==> src/rtl/mips_ctrl_pkg.sv <==
// Shared definitions for the MIPS multi-cycle control: state enum, opcode/funct/ALUop constants
// and the packed control word. The JR state exists only when MIPS_JR_EN is defined.
package mips_ctrl_pkg;

  localparam logic [5:0] OP_RTYPE = 6'd0;
  localparam logic [5:0] OP_LW    = 6'd35;
  localparam logic [5:0] OP_SW    = 6'd43;
  localparam logic [5:0] OP_BEQ   = 6'd4;
  localparam logic [5:0] OP_J     = 6'd2;
  localparam logic [5:0] OP_ADDI  = 6'd8;

  localparam logic [5:0] FUNCT_JR = 6'd8;

  localparam logic [1:0] ALUOP_ADD  = 2'd0;
  localparam logic [1:0] ALUOP_SUB  = 2'd1;
  localparam logic [1:0] ALUOP_RFMT = 2'd2;

  localparam logic [1:0] SRCB_B       = 2'd0;
  localparam logic [1:0] SRCB_FOUR    = 2'd1;
  localparam logic [1:0] SRCB_IMM     = 2'd2;
  localparam logic [1:0] SRCB_IMM_SH2 = 2'd3;

  localparam logic [1:0] PCSRC_ALU    = 2'd0;
  localparam logic [1:0] PCSRC_ALUOUT = 2'd1;
  localparam logic [1:0] PCSRC_JUMP   = 2'd2;
  localparam logic [1:0] PCSRC_RS     = 2'd3;

  typedef enum logic [3:0] {
    S_FETCH     = 4'd0,
    S_DECODE    = 4'd1,
    S_MEM_ADDR  = 4'd2,
    S_MEM_READ  = 4'd3,
    S_MEM_WRITE = 4'd4,
    S_MEM_WB    = 4'd5,
    S_EXECUTE   = 4'd6,
    S_R_WB      = 4'd7,
    S_BRANCH    = 4'd8,
    S_JUMP      = 4'd9,
    S_ADDI_EX   = 4'd10,
    S_ADDI_WB   = 4'd11
`ifdef MIPS_JR_EN
    , S_JR      = 4'd12
`endif
  } state_e;

  typedef struct packed {
    logic       pc_write;
    logic       pc_write_cond;
    logic       iord;
    logic       mem_read;
    logic       mem_write;
    logic       memto_reg;
    logic       ir_write;
    logic       reg_write;
    logic       reg_dst;
    logic       alu_src_a;
    logic [1:0] alu_src_b;
    logic [1:0] pc_source;
    logic [1:0] alu_op;
    logic       instr_done;
    logic       illegal_op;
  } ctrl_t;

  localparam int CTRL_W = $bits(ctrl_t);

  function automatic logic op_legal(input logic [5:0] op);
    case (op)
      OP_RTYPE, OP_LW, OP_SW, OP_BEQ, OP_J, OP_ADDI: op_legal = 1'b1;
      default:                                       op_legal = 1'b0;
    endcase
  endfunction

endpackage

==> src/rtl/mips_ctrl_outdec.sv <==
// Combinational state-to-control-word decode for the MIPS main control FSM.
// Only the FETCH strobes and the MEM_WRITE completion look at mem_ready.
module mips_ctrl_outdec
  import mips_ctrl_pkg::*;
(
  input  logic [3:0]        state_i,
  input  logic              mem_ready_i,
  input  logic              op_legal_i,
  output logic [CTRL_W-1:0] ctrl_o
);

  state_e st;
  ctrl_t  c;

  assign st = state_e'(state_i);

  always_comb begin
    c = '0;
    case (st)
      S_FETCH: begin
        c.mem_read  = 1'b1;
        c.alu_src_b = SRCB_FOUR;
        c.alu_op    = ALUOP_ADD;
        c.ir_write  = mem_ready_i;
        c.pc_write  = mem_ready_i;
      end
      S_DECODE: begin
        c.alu_src_b  = SRCB_IMM_SH2;
        c.alu_op     = ALUOP_ADD;
        c.illegal_op = ~op_legal_i;
      end
      S_MEM_ADDR, S_ADDI_EX: begin
        c.alu_src_a = 1'b1;
        c.alu_src_b = SRCB_IMM;
        c.alu_op    = ALUOP_ADD;
      end
      S_MEM_READ: begin
        c.mem_read = 1'b1;
        c.iord     = 1'b1;
      end
      S_MEM_WRITE: begin
        c.mem_write  = 1'b1;
        c.iord       = 1'b1;
        c.instr_done = mem_ready_i;
      end
      S_MEM_WB: begin
        c.reg_write  = 1'b1;
        c.memto_reg  = 1'b1;
        c.instr_done = 1'b1;
      end
      S_EXECUTE: begin
        c.alu_src_a = 1'b1;
        c.alu_src_b = SRCB_B;
        c.alu_op    = ALUOP_RFMT;
      end
      S_R_WB: begin
        c.reg_write  = 1'b1;
        c.reg_dst    = 1'b1;
        c.instr_done = 1'b1;
      end
      S_BRANCH: begin
        c.alu_src_a     = 1'b1;
        c.alu_src_b     = SRCB_B;
        c.alu_op        = ALUOP_SUB;
        c.pc_write_cond = 1'b1;
        c.pc_source     = PCSRC_ALUOUT;
        c.instr_done    = 1'b1;
      end
      S_JUMP: begin
        c.pc_write   = 1'b1;
        c.pc_source  = PCSRC_JUMP;
        c.instr_done = 1'b1;
      end
      S_ADDI_WB: begin
        c.reg_write  = 1'b1;
        c.instr_done = 1'b1;
      end
`ifdef MIPS_JR_EN
      S_JR: begin
        c.pc_write   = 1'b1;
        c.pc_source  = PCSRC_RS;
        c.instr_done = 1'b1;
      end
`endif
      default: c = '0;
    endcase
  end

  assign ctrl_o = c;

endmodule

==> src/rtl/mips_main_control.sv <==
// Multi-cycle MIPS main control: state register, next-state logic and reset gating of outputs.
// Optional feature: define MIPS_JR_EN to add the jr (R-type, funct 8) path.
module mips_main_control
  import mips_ctrl_pkg::*;
#(
  parameter int OPW = 6,
  parameter int FW  = 6
) (
  input  logic           clk,
  input  logic           reset,
  input  logic [OPW-1:0] op,
  input  logic [FW-1:0]  funct,
  input  logic           zero,
  input  logic           mem_ready,
  output logic           PCWrite,
  output logic           PCWriteCond,
  output logic           IorD,
  output logic           MemRead,
  output logic           MemWrite,
  output logic           MemtoReg,
  output logic           IRWrite,
  output logic           RegWrite,
  output logic           RegDst,
  output logic           ALUSrcA,
  output logic [1:0]     ALUSrcB,
  output logic [1:0]     PCSource,
  output logic [1:0]     ALUop,
  output logic           instr_done,
  output logic           illegal_op
);

  state_e            state_q, state_d;
  logic [CTRL_W-1:0] dec_ctrl;
  ctrl_t             ctrl;
  logic              unused_inputs;

  // zero is consumed by the datapath's PCWriteCond gate, not here.
  assign unused_inputs = ^{zero
`ifndef MIPS_JR_EN
                           , funct
`endif
                          };

  always_ff @(posedge clk) begin
    if (reset) state_q <= S_FETCH;
    else       state_q <= state_d;
  end

  always_comb begin
    state_d = S_FETCH;
    case (state_q)
      S_FETCH:  state_d = mem_ready ? S_DECODE : S_FETCH;
      S_DECODE: begin
        case (op)
`ifdef MIPS_JR_EN
          // jr resolves in DECODE so the instruction completes in three cycles.
          OP_RTYPE: state_d = (funct == FUNCT_JR) ? S_JR : S_EXECUTE;
`else
          OP_RTYPE: state_d = S_EXECUTE;
`endif
          OP_LW, OP_SW: state_d = S_MEM_ADDR;
          OP_BEQ:       state_d = S_BRANCH;
          OP_J:         state_d = S_JUMP;
          OP_ADDI:      state_d = S_ADDI_EX;
          default:      state_d = S_FETCH;
        endcase
      end
      S_MEM_ADDR: begin
        if (op == OP_LW)      state_d = S_MEM_READ;
        else if (op == OP_SW) state_d = S_MEM_WRITE;
        else                  state_d = S_FETCH;
      end
      S_MEM_READ:  state_d = mem_ready ? S_MEM_WB : S_MEM_READ;
      S_MEM_WRITE: state_d = mem_ready ? S_FETCH : S_MEM_WRITE;
      S_EXECUTE:   state_d = S_R_WB;
      S_ADDI_EX:   state_d = S_ADDI_WB;
      default:     state_d = S_FETCH;
    endcase
  end

  mips_ctrl_outdec u_outdec (
    .state_i     (state_q),
    .mem_ready_i (mem_ready),
    .op_legal_i  (op_legal(op)),
    .ctrl_o      (dec_ctrl)
  );

  assign ctrl = reset ? '0 : ctrl_t'(dec_ctrl);

  assign PCWrite     = ctrl.pc_write;
  assign PCWriteCond = ctrl.pc_write_cond;
  assign IorD        = ctrl.iord;
  assign MemRead     = ctrl.mem_read;
  assign MemWrite    = ctrl.mem_write;
  assign MemtoReg    = ctrl.memto_reg;
  assign IRWrite     = ctrl.ir_write;
  assign RegWrite    = ctrl.reg_write;
  assign RegDst      = ctrl.reg_dst;
  assign ALUSrcA     = ctrl.alu_src_a;
  assign ALUSrcB     = ctrl.alu_src_b;
  assign PCSource    = ctrl.pc_source;
  assign ALUop       = ctrl.alu_op;
  assign instr_done  = ctrl.instr_done;
  assign illegal_op  = ctrl.illegal_op;

endmodule

==> config.mk <==
export PLATFORM = ihp-sg13g2
export DESIGN_NAME = mips_main_control
export DESIGN_NICKNAME = d
export VERILOG_FILES = /design/src/rtl/mips_ctrl_pkg.sv /design/src/rtl/mips_ctrl_outdec.sv /design/src/rtl/mips_main_control.sv
export SDC_FILE = /design/constraint.sdc
export NUM_CORES = 1
export LEC_CHECK = 0
export ABC_AREA = 1
export BUFFER_PORTS_ARGS = -buffer_cell sg13g2_buf_2
export CORE_AREA = 18 18 81 84
export CTS_CLUSTER_SIZE = 7
export DETAILED_ROUTE_END_ITERATION = 6
export DIE_AREA = 0 0 99 102
export GPL_ROUTABILITY_DRIVEN = 1
export GPL_TIMING_DRIVEN = 0
export PLACE_DENSITY = 0.49
export SETUP_SLACK_MARGIN = 0.4
export SLEW_MARGIN = 10
export SYNTH_ARGS = -nofsm -noshare
export SYNTH_HDL_FRONTEND = slang
export SYNTH_SLANG_ARGS = --single-unit
==> constraint.sdc <==
create_clock -name clk -period 1.6 [get_ports clk]
set_input_delay 0.32 -clock clk [delete_from_list [all_inputs] [get_ports clk]]
set_output_delay 0.32 -clock clk [all_outputs]
set_load 0.005 [all_outputs]
## After elaboration in Yosys (flattened, before gate mapping)

Cells that the tools add are included.

| word-level totals | value |
|---|---|
| register bits after elaboration | 4 |
| input bits | 16 |
| output and inout port bits | 18 |
| logic and storage cells | 52 |

| operators by class | value |
|---|---|
| equal/unequal tests | 16 |
| mux-type cells | 24 |
| bitwise operators | 1 |
| reductions and logical operators | 10 |

Operator list:

| cell | count |
|---|---|
| $pmux 4 s7 | 1 |
| $pmux 4 s5 | 1 |
| $mux 18 | 1 |
| $eq 4x3->1 const B | 4 |
| $eq 4x4->1 const B | 4 |
| $eq 6x6->1 const B | 2 |
| $mux 1 | 12 |
| $mux 3 | 4 |
| $eq 4x2->1 const B | 2 |
| $pmux 2 s2 | 2 |
| $reduce_or 2->1 | 4 |
| $eq 6x2->1 const B | 1 |
| $eq 6x3->1 const B | 1 |
| $eq 6x4->1 const B | 1 |
| $logic_not 6->1 | 1 |
| $pmux 2 s3 | 1 |
| $reduce_or 6->1 | 1 |
| $reduce_or 5->1 | 1 |
| $eq 4x1->1 const B | 1 |
| $logic_not 4->1 | 1 |
| $pmux 1 s2 | 2 |
| $reduce_or 4->1 | 1 |
| $reduce_or 3->1 | 1 |
| $not 1->1 | 1 |

## Longest topological paths before layout

Gate-level depths: netlist (run 1).

| logic depth | value |
|---|---|
| depth in word-level cells | 6 |
| mapped depth | 9 |
| depth with buffers taken out | 9 |

## Modules after synthesis

Synthesis (run 1) repeated with hierarchy kept, for this count alone.

| second synthesis, totals | value |
|---|---|
| cells, all modules | 140 |
| area total of the unflattened synthesis | 1359.0 µm² |

Modules (own cells, without submodules):

| module | instances | cells each | area each (µm²) | seq. area each (µm²) |
|---|---|---|---|---|
| mips_main_control | 1 | 100 | 1019.7 | 196.0 |
| mips_ctrl_outdec | 1 | 40 | 339.3 | 0.0 |

## Worst setup path before layout (run 1)

No wires, ideal clock.

| timing | value |
|---|---|
| path kind | input -> output |
| start | input port reset |
| end | output port ALUop[0] |
| data arrival time | 725 ps |
| required time | 1280 ps |
| path slack | 555 ps |
| cell stages on the path | 3 |
| buffers on the path | 2 |
| cell sequence | buf_1 > nor3_1 > buf_1 |

| on the way | value |
|---|---|
| cells in the longest elaborated chain, start to end | 1 |

RTL lines:

| what | RTL line | text |
|---|---|---|
| start: declaration | mips_main_control.sv:10 | `input logic reset,` |
| $mux 18 | mips_main_control.sv:88 | `assign ctrl = reset ? '0 : ctrl_t'(dec_ctrl);` |
| end: declaration | mips_main_control.sv:27 | `output logic [1:0] ALUop,` |

Every way passes these cells.

## Final worst setup path (run 1)

| timing | value |
|---|---|
| start | register state_q[3] |
| end | output port instr_done |

| on the way | value |
|---|---|
| cells in the longest elaborated chain, start to end | 4 |
| elaborated cells on any way between the ends | 9 |
| those cells by class | eq/ne (6); mux (2); reduce/logical (1) |

RTL lines:

| what | RTL line | text |
|---|---|---|
| start: declaration | mips_main_control.sv:32 | `state_e state_q, state_d;` |
| start signal: assignment | mips_main_control.sv:46 | `else state_q <= state_d;` |
| $eq 4x3->1 / $eq 4x4->1 (equally long branches) | mips_ctrl_outdec.sv:19 | `case (st)` |
| $reduce_or 5->1 (no source line) | -- |  |
| $pmux 1 s2 (*) | mips_ctrl_outdec.sv:19 |  |
| $mux 18 (*) | mips_main_control.sv:88 |  |
| end: declaration | mips_main_control.sv:28 | `output logic instr_done,` |

Mark *: on every way between the ends. The rest lies on a longest branch, timed or not.

==> results of run 1 <==
-- cell type report --
| type | instances | area (µm²) | share of cell area (%) |
|---|---|---|---|
| buffer | 3 | 38.1 | 2.39 |
| clock buffer | 3 | 27.2 | 1.71 |
| inverter | 18 | 114 | 7.17 |
| multi-input combinational | 80 | 760 | 47.7 |
| sequential | 4 | 203 | 12.7 |
| tie | 4 | 29.0 | 1.82 |
| timing repair buffer | 49 | 423 | 26.5 |
-- placed cells by master (no fill, tap or decap) --
cell type        netlist  routed
sg13g2_nand2_2         7      10
sg13g2_nand2_1        21      18
sg13g2_or2_1           1       1
sg13g2_inv_2           4       6
sg13g2_a22oi_1         1       1
sg13g2_inv_1          13      11
sg13g2_o21ai_1         1       1
sg13g2_dfrbpq_2        0       4
sg13g2_buf_2           0      32
sg13g2_nor3_2          0       2
sg13g2_xnor2_1         1       1
sg13g2_nor2_1         20      14
sg13g2_inv_4           1       1
sg13g2_nor2_2          7      13
sg13g2_a21oi_2         1       3
sg13g2_nor4_2          1       1
sg13g2_nor3_1          3       1
sg13g2_nand2b_1        1       1
sg13g2_buf_1           3      20
sg13g2_buf_8           0       1
sg13g2_a21oi_1         8       6
sg13g2_nand3_1         3       3
sg13g2_tiehi           1       4
sg13g2_buf_4           0       2
sg13g2_nor2b_1         4       4
-- logic make-up after synthesis --
kind of cell,after synthesis
other cells,1
xor+xnor,1
buf+inv,21
compound gates,11
flops,4
simple gates,68
-- final timing paths --
check                        start                    end
min reg2reg  state_q[0]$_SDFF_PP0_  state_q[3]$_SDFF_PP0_
max reg2reg  state_q[3]$_SDFF_PP0_  state_q[0]$_SDFF_PP0_
min                          reset  state_q[1]$_SDFF_PP0_
max          state_q[3]$_SDFF_PP0_             instr_done
-- worst register-to-register path, stage by stage, from the launching register on --
cell and delay (ns):
sg13g2_dfrbpq_2 0.19, sg13g2_nor2_2 0.08, sg13g2_buf_2 0.09, sg13g2_nand3_1 0.12, sg13g2_buf_1 0.10, sg13g2_buf_1 0.07
sg13g2_buf_1 0.06, sg13g2_buf_1 0.06, sg13g2_nand2_1 0.03, sg13g2_nor2_1 0.03, sg13g2_nand2_1 0.03, sg13g2_nor2b_1 0.04
sg13g2_nor2b_1 0.05
-- power by group through the flow --
stage | logic (W) | clock network [W] | registers [W]
global route | 0.0000888 | 0.0000704 | 0.000144
floorplan | 0.0000344 | 0 | 0.000143
global placement | 0.0000591 | 0 | 0.000143
detailed placement | 0.0000597 | 0 | 0.000143
finish | 0.0000786 | 0.0000606 | 0.000144
CTS | 0.0000655 | 0.0000622 | 0.000143
-- metal layers --
metal | part of all wire [%] | track usage [%] | wire length [µm]
Metal2 | 55 | 9.45 | 1530
Metal3 | 43 | 5.69 | 1200
Metal4 | 1.8 | 0 | 50
Metal5 | 0 | 0 | 0
-- what timing repair did --
action | 4_1_cts | 5_1_grt
gates resized for setup | 9 | 18
endpoints found under the setup margin | 8 | 13
pin swaps | 5 | 12
setup buffers | 7 | 15
-- stage by stage --
stage                     cells  worst slack (ns)  hold WS [ns]  cell area [µm²]  total power, W
after CTS                   146             0.400         0.412             1420        0.000271
after global routing        161             0.329         0.425             1590        0.000303
after detailed placement    136             0.275         0.450             1300        0.000203
after global placement      135             0.359         0.445             1300        0.000202
after floorplan             109             0.555         0.392             1060        0.000177
final                       161             0.412         0.414             1590        0.000283
==> flow_summary.json, run 1 <==
{
  "synthDominantCellAreaShare_pct": 18.9,
  "detail_route.iter0.violations": 46,
  "io_buffers": 26,
  "largest_register_ffs": 4,
  "post_synth_and_or_nand_nor_area_fraction_pct": 55.9,
  "largest_family_of_logic_cells_by_synthesized_area": "simple AND/OR/NAND/NOR gates",
  "critPathArrivalTime_ns": 0.87,
  "ys.flop_type": "sg13g2_dfrbpq_1",
  "n_fill_cell": 280,
  "grt_setup_unrepaired": "yes",
  "numClockSinks": 4,
  "critical-path-max-stage-delay_ns": 0.19,
  "worst-endpoint-required_ns": 1.28,
  "hold_violation_count_in_the_final_report": 0,
  "areaGrowthSynthToFinish_pct": 53.7,
  "max_slew_margin_pct": 95.0,
  "fin_setup_tns_ns": 0,
  "antenna_cells_inserted": 0,
  "min_period_over_period_pct": 74.2,
  "irDropWorstVdd_v": 0.000736,
  "num-nets-final": 179,
  "ys_ff_latch": 4,
  "rr_worst_depth": 12,
  "sequentialPowerShare_pct": 50.8,
  "clock_tree_from_tritoncts": "done",
  "yosysTopAreaCell": "sg13g2_dfrbpq_1",
  "startpoint_type": "flip-flop",
  "die_area_mm2": 0.0101,
  "critical_path.max_fanout": 4,
  "numCtsBuffers": 3,
  "avgSynthCellArea_um2": 9.79,
  "detail-route-antenna-nets": 0,
  "groute.usage.overall_pct": 3.69,
  "grt_remaining_overflow": 0,
  "max_freq_mhz": 842,
  "registers.top_by_ff_count": "state_q",
  "cp.buffers_inverters": 2,
  "kind_of_capture_point_of_the_worst_setup_path": "primary output",
  "dp_hpwl_um": 2100,
  "synth.cells.most_frequent": "sg13g2_nand2_1, sg13g2_nor2_1, sg13g2_inv_1",
  "finClkSkew_ns": 0.00126,
  "finalSetupViolCount": 0,
  "yosys.area_share.xor_xnor_pct": 1.40,
  "grt_pass1_vias": 781,
  "synth_mux_area_share_pct": 0,
  "initial_core_util_pct": 25.9,
  "ctsLongestPathBuffers": 2,
  "cts-root-buf": "sg13g2_buf_2",
  "postCtsHoldBufs": 0,
  "hold_depth": 4,
  "critPathKind": "flip-flop to primary output",
  "finalCriticalPeriod_ns": 1.19,
  "die_width_um": 99,
  "clockPowerShare_pct": 21.4,
  "maxCapViolCount": 0,
  "seq_area_frac_synth_pct": 18.9,
  "detailedRoute.firstPassIterationCount": 4,
  "cp_slowest_cell": "sg13g2_dfrbpq_2",
  "route.detailed.wl_per_inst_um": 17.3,
  "routed_wl_um": 2780,
  "tap-cell-count": 0,
  "post_synthesis_cells": 106,
  "tightest_slew_ns": 0.125,
  "worstHoldPathType": "input pin to flip-flop",
  "core.rowCount": 17,
  "drt_drc_violations_left": 0,
  "ff2ff_setup_slack_ns": 0.52,
  "sw_ratio_pct": 24.6,
  "cp_cell_sequence": "buf_2 > nor2_2 > nand2_2 > nor2_2 > a21oi_2 > a21oi_2 > buf_2",
  "p_sw_w": 0.0000696,
  "post_synth_num_cell_types": 21,
  "grt_antenna_before_repair": 0,
  "insertion_delay_ns": 0.14,
  "worstSetupPathDepth": 7,
  "synthesis.area_mm2": 0.00104,
  "power.density_cell_area_mw_per_mm2": 177,
  "outcome": "completed",
  "timing_max_transition_violations_final": 0,
  "synth.top_cells.by_area": "sg13g2_dfrbpq_1, sg13g2_nand2_1, sg13g2_nor2_1",
  "largest_registers": "state_q: 4 flops",
  "synth_compound_area_share_pct": 10.3,
  "p_leak_nw": 157,
  "grt_pass1_wl_um": 4240,
  "cts_max_level": 1,
  "p_int_w": 0.000213,
  "final_core_utilization_pct": 39.8,
  "critical_path.top_delay_family": "simple AND/OR/NAND/NOR gates",
  "placeableCoreArea_mm2": 0.00401,
  "largest_net_degree_at_the_start_of_global_routing": 9,
  "pin_count": 34,
  "clock_pin_slew_reported_for_the_worst_setup_and_hold_paths_after_clock_tree_synthesis_ns": 0.03,
  "ratio_of_cells_with_drive_above_1_in_the_final_layout_pct": 46.6,
  "yosys_warnings": 1,
  "via_count": 785,
  "global_placer_s_final_weighted_congestion": 0.514,
  "drv_fanout": 0,
  "yosys.cell_count.top_type": "sg13g2_nand2_1",
  "comb_power_share_pct": 27.8,
  "chipHeight_um": 102,
  "route.detailed.vias_per_inst": 4.88
}
Power figures use the tool's default switching activity.
==> run 2: changes to the inputs <==
==> constraint.sdc (replaced) <==
create_clock -name clk -period 1.25 [get_ports clk]
set_input_delay 0.25 -clock clk [delete_from_list [all_inputs] [get_ports clk]]
set_output_delay 0.25 -clock clk [all_outputs]
set_load 0.005 [all_outputs]
==> run 2 against run 1 <==
  * Core utilization is 2.9 points higher
  * Combinational power is 49% higher
  * Clock power is 46% higher
  * Via count is 0.38% higher
  * Critical path depth is 1 lower
  * Largest power group unchanged
  * Cell area is 7.2% higher
  * Global-route usage is 0.37 points higher
  * Sequential cell count stayed put
  * Routed wire length is 7.2% higher
  * Clock skew is 0.0038 ns higher
  * Sequential share of layout area is 0.85 points lower
  * First-iteration DRC count is 17% higher
==> flow_summary.json, run 2 (synthesis results as in run 1) <==
{
  "outcome": "completed",
  "worstHoldPathType": "input pin to flip-flop",
  "metal4WireLength_um": 27,
  "antenna_cells_inserted": 0,
  "drt_drc_violations_left": 0,
  "largest_registers": "state_q: 4 flops",
  "critical-path-max-stage-delay_ns": 0.21,
  "areaGrowthSynthToFinish_pct": 64.7,
  "core.rowCount": 17,
  "ctsLongestPathBuffers": 2,
  "critical_path.top_delay_family": "buffers and inverters",
  "die_width_um": 99,
  "max_slew_margin_pct": 94.1,
  "wl_metal3_um": 1190,
  "tightest_slew_ns": 0.147,
  "registers.top_by_ff_count": "state_q",
  "die_area_mm2": 0.0101,
  "grt_antenna_before_repair": 0,
  "largest_register_ffs": 4,
  "p_sw_w": 0.0000984,
  "pin_count": 34,
  "route.detailed.vias_per_inst": 4.58,
  "initial_core_util_pct": 25.9,
  "cp.buffers_inverters": 3,
  "cp_cell_sequence": "inv_2 > nor2_2 > buf_2 > a22oi_1 > nor2_1 > buf_2",
  "stdcell_count": 172,
  "ratio_of_cells_with_drive_above_1_in_the_final_layout_pct": 51.2,
  "finalSetupViolCount": 0,
  "layout.cells.most_common": "sg13g2_buf_2",
  "mostFrequentLayoutCells": "sg13g2_buf_2, sg13g2_buf_1, sg13g2_nand2_1",
  "routed_wl_um": 2980,
  "comb_power_share_pct": 30.0,
  "maxCapViolCount": 0,
  "placeableCoreArea_mm2": 0.00401,
  "grt_setup_unrepaired": "yes",
  "global_placer_s_final_weighted_congestion": 0.488,
  "sw_ratio_pct": 25.3,
  "min_period_over_period_pct": 89.7,
  "grt_remaining_overflow": 0,
  "groute.usage.overall_pct": 4.06,
  "via_count": 788,
  "fin_hold_ws_ns": 0.352,
  "largest_net_degree_at_the_start_of_global_routing": 9,
  "detailedRoute.firstPassIterationCount": 4,
  "cts-root-buf": "sg13g2_buf_2",
  "dp_hpwl_um": 2110,
  "critical_path.max_fanout": 3,
  "clockPowerShare_pct": 22.7,
  "p_int_w": 0.000290,
  "irDropWorstVdd_v": 0.00157,
  "numCtsBuffers": 3,
  "cp_slowest_cell": "sg13g2_dfrbpq_2",
  "critPathArrivalTime_ns": 0.87,
  "worst-endpoint-required_ns": 1.00,
  "startpoint_type": "flip-flop",
  "sequentialPowerShare_pct": 47.3,
  "finalCriticalPeriod_ns": 1.12,
  "topRoutingLayerUsed": "Metal4",
  "insertion_delay_ns": 0.14,
  "drv_fanout": 0,
  "clock_pin_slew_reported_for_the_worst_setup_and_hold_paths_after_clock_tree_synthesis_ns": 0.03,
  "io_buffers": 26,
  "hold_violation_count_in_the_final_report": 0,
  "chipHeight_um": 102,
  "fin_setup_tns_ns": 0,
  "cpMostUsedCell": "sg13g2_buf_2",
  "postCtsHoldBufs": 0,
  "grt_pass1_wl_um": 4720,
  "max_freq_mhz": 892,
  "num-nets-final": 189,
  "place.detailed.instances": 136,
  "route.detailed.wl_per_inst_um": 17.3,
  "route.layer.metal2.wl_um": 1770,
  "critPathKind": "flip-flop to primary output",
  "finClkSkew_ns": 0.00508,
  "kind_of_capture_point_of_the_worst_setup_path": "primary output",
  "cts_max_level": 1,
  "power.density_cell_area_mw_per_mm2": 227,
  "timing_max_transition_violations_final": 0,
  "detail-route-antenna-nets": 0,
  "n_fill_cell": 281,
  "p_leak_nw": 149,
  "grt_pass1_vias": 825,
  "tap-cell-count": 0,
  "clock_tree_from_tritoncts": "done",
  "numClockSinks": 4,
  "detail_route.iter0.violations": 54
}
==> run 2: cell types whose count changed in the layout (fill, tap and decap cells not counted), moves of 2 or more <==
| cell | previous run | this run |
|---|---|---|
| sg13g2_a21oi_1 | 6 | 2 |
| sg13g2_a21oi_2 | 3 | 7 |
| sg13g2_buf_1 | 20 | 27 |
| sg13g2_buf_2 | 32 | 38 |
| sg13g2_buf_4 | 2 | 0 |
| sg13g2_inv_1 | 11 | 8 |
| sg13g2_inv_2 | 6 | 8 |
==> run 2: final timing paths <==
| path | from | endpoint | slack, ns | depth (start not counted) |
|---|---|---|---|---|
| worst max-delay path | state_q[2]$_SDFF_PP0_ | RegWrite | 0.13 | 6 |
| worst min-delay path | reset | state_q[0]$_SDFF_PP0_ | 0.35 | 3 |
| worst max register to register | state_q[1]$_SDFF_PP0_ | state_q[3]$_SDFF_PP0_ | 0.18 | 10 |
| worst min register to register | state_q[2]$_SDFF_PP0_ | state_q[3]$_SDFF_PP0_ | 0.57 | 5 |
==> run 2: routing by layer <==
layer   vias up  GRT usage (%)
Metal5        -              0
Metal4        0              0
Metal3        8           5.80
Metal2      329           11.0
Metal1      451              -
==> run 2: power groups by stage <==
stage                     combinational [W]  sequential, W  clock [W]
after global routing               0.000130       0.000184  0.0000977
after CTS                          0.000106       0.000183  0.0000918
after floorplan                   0.0000460       0.000183          0
after global placement            0.0000783       0.000184          0
final                              0.000117       0.000184  0.0000883
after detailed placement          0.0000792       0.000184          0
==> run 2: cell type report <==
type	instances	area [µm²]	share of cell area [%]
multi-input cells	80	789	46.2
inverters	18	123	7.22
flip-flops and latches	4	203	11.9
clock buffers	4	34.5	2.02
repair buffers	59	506	29.6
plain buffers	3	23.6	1.38
tie cells	4	29.0	1.70
==> run 2: stage by stage <==
stage,cell area [µm²],power [W],setup slack [ns],util [%]
3_3_place_gp,1320,0.000262,0.203,32.9
2_1_floorplan,1090,0.000229,0.377,-
3_5_place_dp,1330,0.000263,0.121,33.1
5_1_grt,1710,0.000411,0.0619,42.6
6_report,1710,0.000388,0.129,42.6
4_1_cts,1610,0.000381,0.173,40.2
==> run 2: worst reg2reg max path, delay by kind of cell, from the launching register on <==
kind	cells	stage delay [ns]
buffers and inverters	5	0.36
DFF	1	0.22
and+or+nand+nor	3	0.23
AOI/OAI and AO/OA	2	0.13
==> run 2: repair_timing <==
item,4_1_cts,5_1_grt
setup buffers,25,7
endpoints found under the setup margin,22,22
gates resized for setup,22,13
pin swaps,15,9
gates cloned,0,0
==> run 3: changes to the inputs <==
--- a/config.mk
+++ b/config.mk
@@ -14,6 +14,7 @@
 export GPL_ROUTABILITY_DRIVEN = 1
 export GPL_TIMING_DRIVEN = 0
 export PLACE_DENSITY = 0.49
+export REMOVE_ABC_BUFFERS = 1
 export SETUP_SLACK_MARGIN = 0.4
 export SLEW_MARGIN = 10
 export SYNTH_ARGS = -nofsm -noshare
==> run 3 against run 2 <==
  * Combinational power decreased by 13%
  * Cell area decreased by 6.8%
  * First-iteration DRC count shrank 61%
  * Via count is 6.1% lower
  * Largest cell class unchanged
  * Sequential share of layout area increased by 0.87 points
  * Total power decreased by 7.1%
  * Non-clock buffer count decreased by 10
==> flow_summary.json, run 3 (synthesis results as in run 1) <==
{
  "route.detailed.vias_per_inst": 4.60,
  "min_period_over_period_pct": 88.5,
  "die_area_mm2": 0.0101,
  "detail_route.iter0.violations": 21,
  "outcome": "completed",
  "cpMostUsedCell": "sg13g2_nor2_2",
  "drv_fanout": 0,
  "numCtsBuffers": 3,
  "chipHeight_um": 102,
  "ff2ff_setup_slack_ns": 0.20,
  "cp_cell_sequence": "nor2_2 > buf_1 > nand3_1 > nor2_2 > or2_1 > buf_2",
  "core.rowCount": 17,
  "cts-root-buf": "sg13g2_buf_2",
  "largest_register_ffs": 4,
  "fin_setup_tns_ns": 0,
  "max_freq_mhz": 904,
  "hold_violation_count_in_the_final_report": 0,
  "cp.buffers_inverters": 2,
  "postCtsHoldBufs": 0,
  "clock_pin_slew_reported_for_the_worst_setup_and_hold_paths_after_clock_tree_synthesis_ns": 0.03,
  "ctsLongestPathBuffers": 2,
  "clockPowerShare_pct": 21.1,
  "cp_slowest_cell": "sg13g2_dfrbpq_2",
  "via_count": 740,
  "finClkSkew_ns": 0.00133,
  "io_buffers": 26,
  "rr_worst_depth": 10,
  "critPathArrivalTime_ns": 0.86,
  "route.detailed.wl_per_inst_um": 16.9,
  "worst-endpoint-required_ns": 1.00,
  "die_width_um": 99,
  "max_slew_margin_pct": 94.1,
  "p_leak_nw": 156,
  "insertion_delay_ns": 0.13,
  "startpoint_type": "flip-flop",
  "irDropWorstVdd_v": 0.00219,
  "numClockSinks": 4,
  "critical-path-max-stage-delay_ns": 0.20,
  "num-nets-final": 179,
  "grt_pass1_wl_um": 4460,
  "holdCritStartpoint": "mem_ready",
  "sequentialPowerShare_pct": 50.7,
  "finalSetupViolCount": 0,
  "largest_net_degree_at_the_start_of_global_routing": 9,
  "p_sw_w": 0.0000885,
  "grt_setup_unrepaired": "yes",
  "critPathKind": "flip-flop to primary output",
  "worstHoldPathType": "input pin to flip-flop",
  "registers.top_by_ff_count": "state_q",
  "critical_path.max_fanout": 4,
  "kind_of_capture_point_of_the_worst_setup_path": "primary output",
  "detailedRoute.firstPassIterationCount": 4,
  "initial_core_util_pct": 25.9,
  "p_int_w": 0.000272,
  "tap-cell-count": 0,
  "areaGrowthSynthToFinish_pct": 53.5,
  "placeableCoreArea_mm2": 0.00401,
  "worstSetupPathDepth": 6,
  "hold_depth": 6,
  "largest_registers": "state_q: 4 flops",
  "crit-reg2reg-launch": "state_q[1]$_SDFF_PP0_",
  "pin_count": 34,
  "clock_tree_from_tritoncts": "done",
  "sw_ratio_pct": 24.5,
  "pre_cts_ws_ns": 0.101,
  "grt_remaining_overflow": 0,
  "grt_pass1_vias": 790,
  "layout.cells.most_common": "sg13g2_buf_2",
  "grt_antenna_before_repair": 0,
  "global_placer_s_final_weighted_congestion": 0.515,
  "cts_max_level": 1,
  "timing_max_transition_violations_final": 0,
  "groute.usage.overall_pct": 3.85,
  "comb_power_share_pct": 28.1,
  "antenna_cells_inserted": 0,
  "critical_path.reg2reg.endpoint": "state_q[3]$_SDFF_PP0_",
  "slack_of_the_critical_path_ns": 0.144,
  "n_fill_cell": 280,
  "routed_wl_um": 2720,
  "ratio_of_cells_with_drive_above_1_in_the_final_layout_pct": 49.7,
  "finalCriticalPeriod_ns": 1.11,
  "dp_hpwl_um": 2080,
  "hold-path-endpoint": "state_q[2]$_SDFF_PP0_",
  "tightest_slew_ns": 0.148,
  "power.density_cell_area_mw_per_mm2": 227,
  "detail-route-antenna-nets": 0,
  "critical_path.top_delay_family": "simple AND/OR/NAND/NOR gates",
  "drt_drc_violations_left": 0,
  "mostFrequentLayoutCells": "sg13g2_buf_2, sg13g2_buf_1, sg13g2_nand2_1",
  "maxCapViolCount": 0
}
run 3: cell types whose count changed in the layout (fill, tap and decap cells not counted), moves of 2 or more:
cell,before,now
sg13g2_a21oi_1,2,5
sg13g2_a21oi_2,7,4
sg13g2_buf_1,27,20
sg13g2_buf_2,38,35
sg13g2_inv_1,8,11
sg13g2_inv_2,8,6
run 3: worst register-to-register path, stage by stage (launching register included):
cell and delay (ns):
sg13g2_dfrbpq_2 0.21, sg13g2_nor2_2 0.12, sg13g2_buf_1 0.09, sg13g2_buf_1 0.06, sg13g2_buf_1 0.06, sg13g2_buf_1 0.06
sg13g2_buf_2 0.07, sg13g2_a21oi_2 0.05, sg13g2_a21oi_2 0.09, sg13g2_inv_2 0.06, sg13g2_a21oi_2 0.06
run 3: timing repair:
action	in CTS	in global routing
setup buffers	21	3
pin swaps	13	7
endpoints found under the setup margin	22	22
resized for setup	22	8
run 3: metrics by stage:
stage / utilization, % / hold slack, ns / instance area (µm²) / cells / power (W)
floorplan: - / 0.362 / 1040 / 106 / 0.000224
global placement: 31.8 / 0.449 / 1270 / 132 / 0.000259
detailed placement: 32.1 / 0.447 / 1290 / 134 / 0.000260
CTS: 38.3 / 0.448 / 1530 / 158 / 0.000358
global route: 39.7 / 0.508 / 1590 / 161 / 0.000385
finish: 39.7 / 0.477 / 1590 / 161 / 0.000361
run 3: layout make-up:
cell class,count,area (µm²),share of cell area (%)
clock buffer,3,27.2,1.71
multi-input combinational,80,784,49.2
timing repair buffer,52,435,27.3
inverter,18,114,7.18
tie,4,29.0,1.82
sequential,4,203,12.8
run 3: layer usage:
layer   wire (µm)  vias up  global-route usage [%]
Metal5          0        -                       0
Metal4         63        0                       0
Metal3       1180        8                    5.95
Metal2       1470      303                    9.83
Metal1          -      429                       -
run 3: power groups by stage:
stage | sequential (W) | clock [W] | combinational [W]
4_1_cts | 0.000183 | 0.0000789 | 0.0000963
5_1_grt | 0.000183 | 0.0000859 | 0.000116
3_3_place_gp | 0.000184 | 0 | 0.0000752
3_5_place_dp | 0.000183 | 0 | 0.0000766
2_1_floorplan | 0.000183 | 0 | 0.0000418
6_report | 0.000183 | 0.0000763 | 0.000102
run 3: how the worst max path moves through the flow:
stage,start,endpoint,slack [ns]
final,state_q[2]$_SDFF_PP0_,PCWrite,0.14
after global routing,state_q[2]$_SDFF_PP0_,PCWrite,0.06
after CTS,state_q[2]$_SDFF_PP0_,PCWrite,0.13
after detailed placement,reset,illegal_op,0.10
after global placement,reset,illegal_op,0.16
after floorplan,state_q[2]$_SDFF_PP0_,illegal_op,0.35
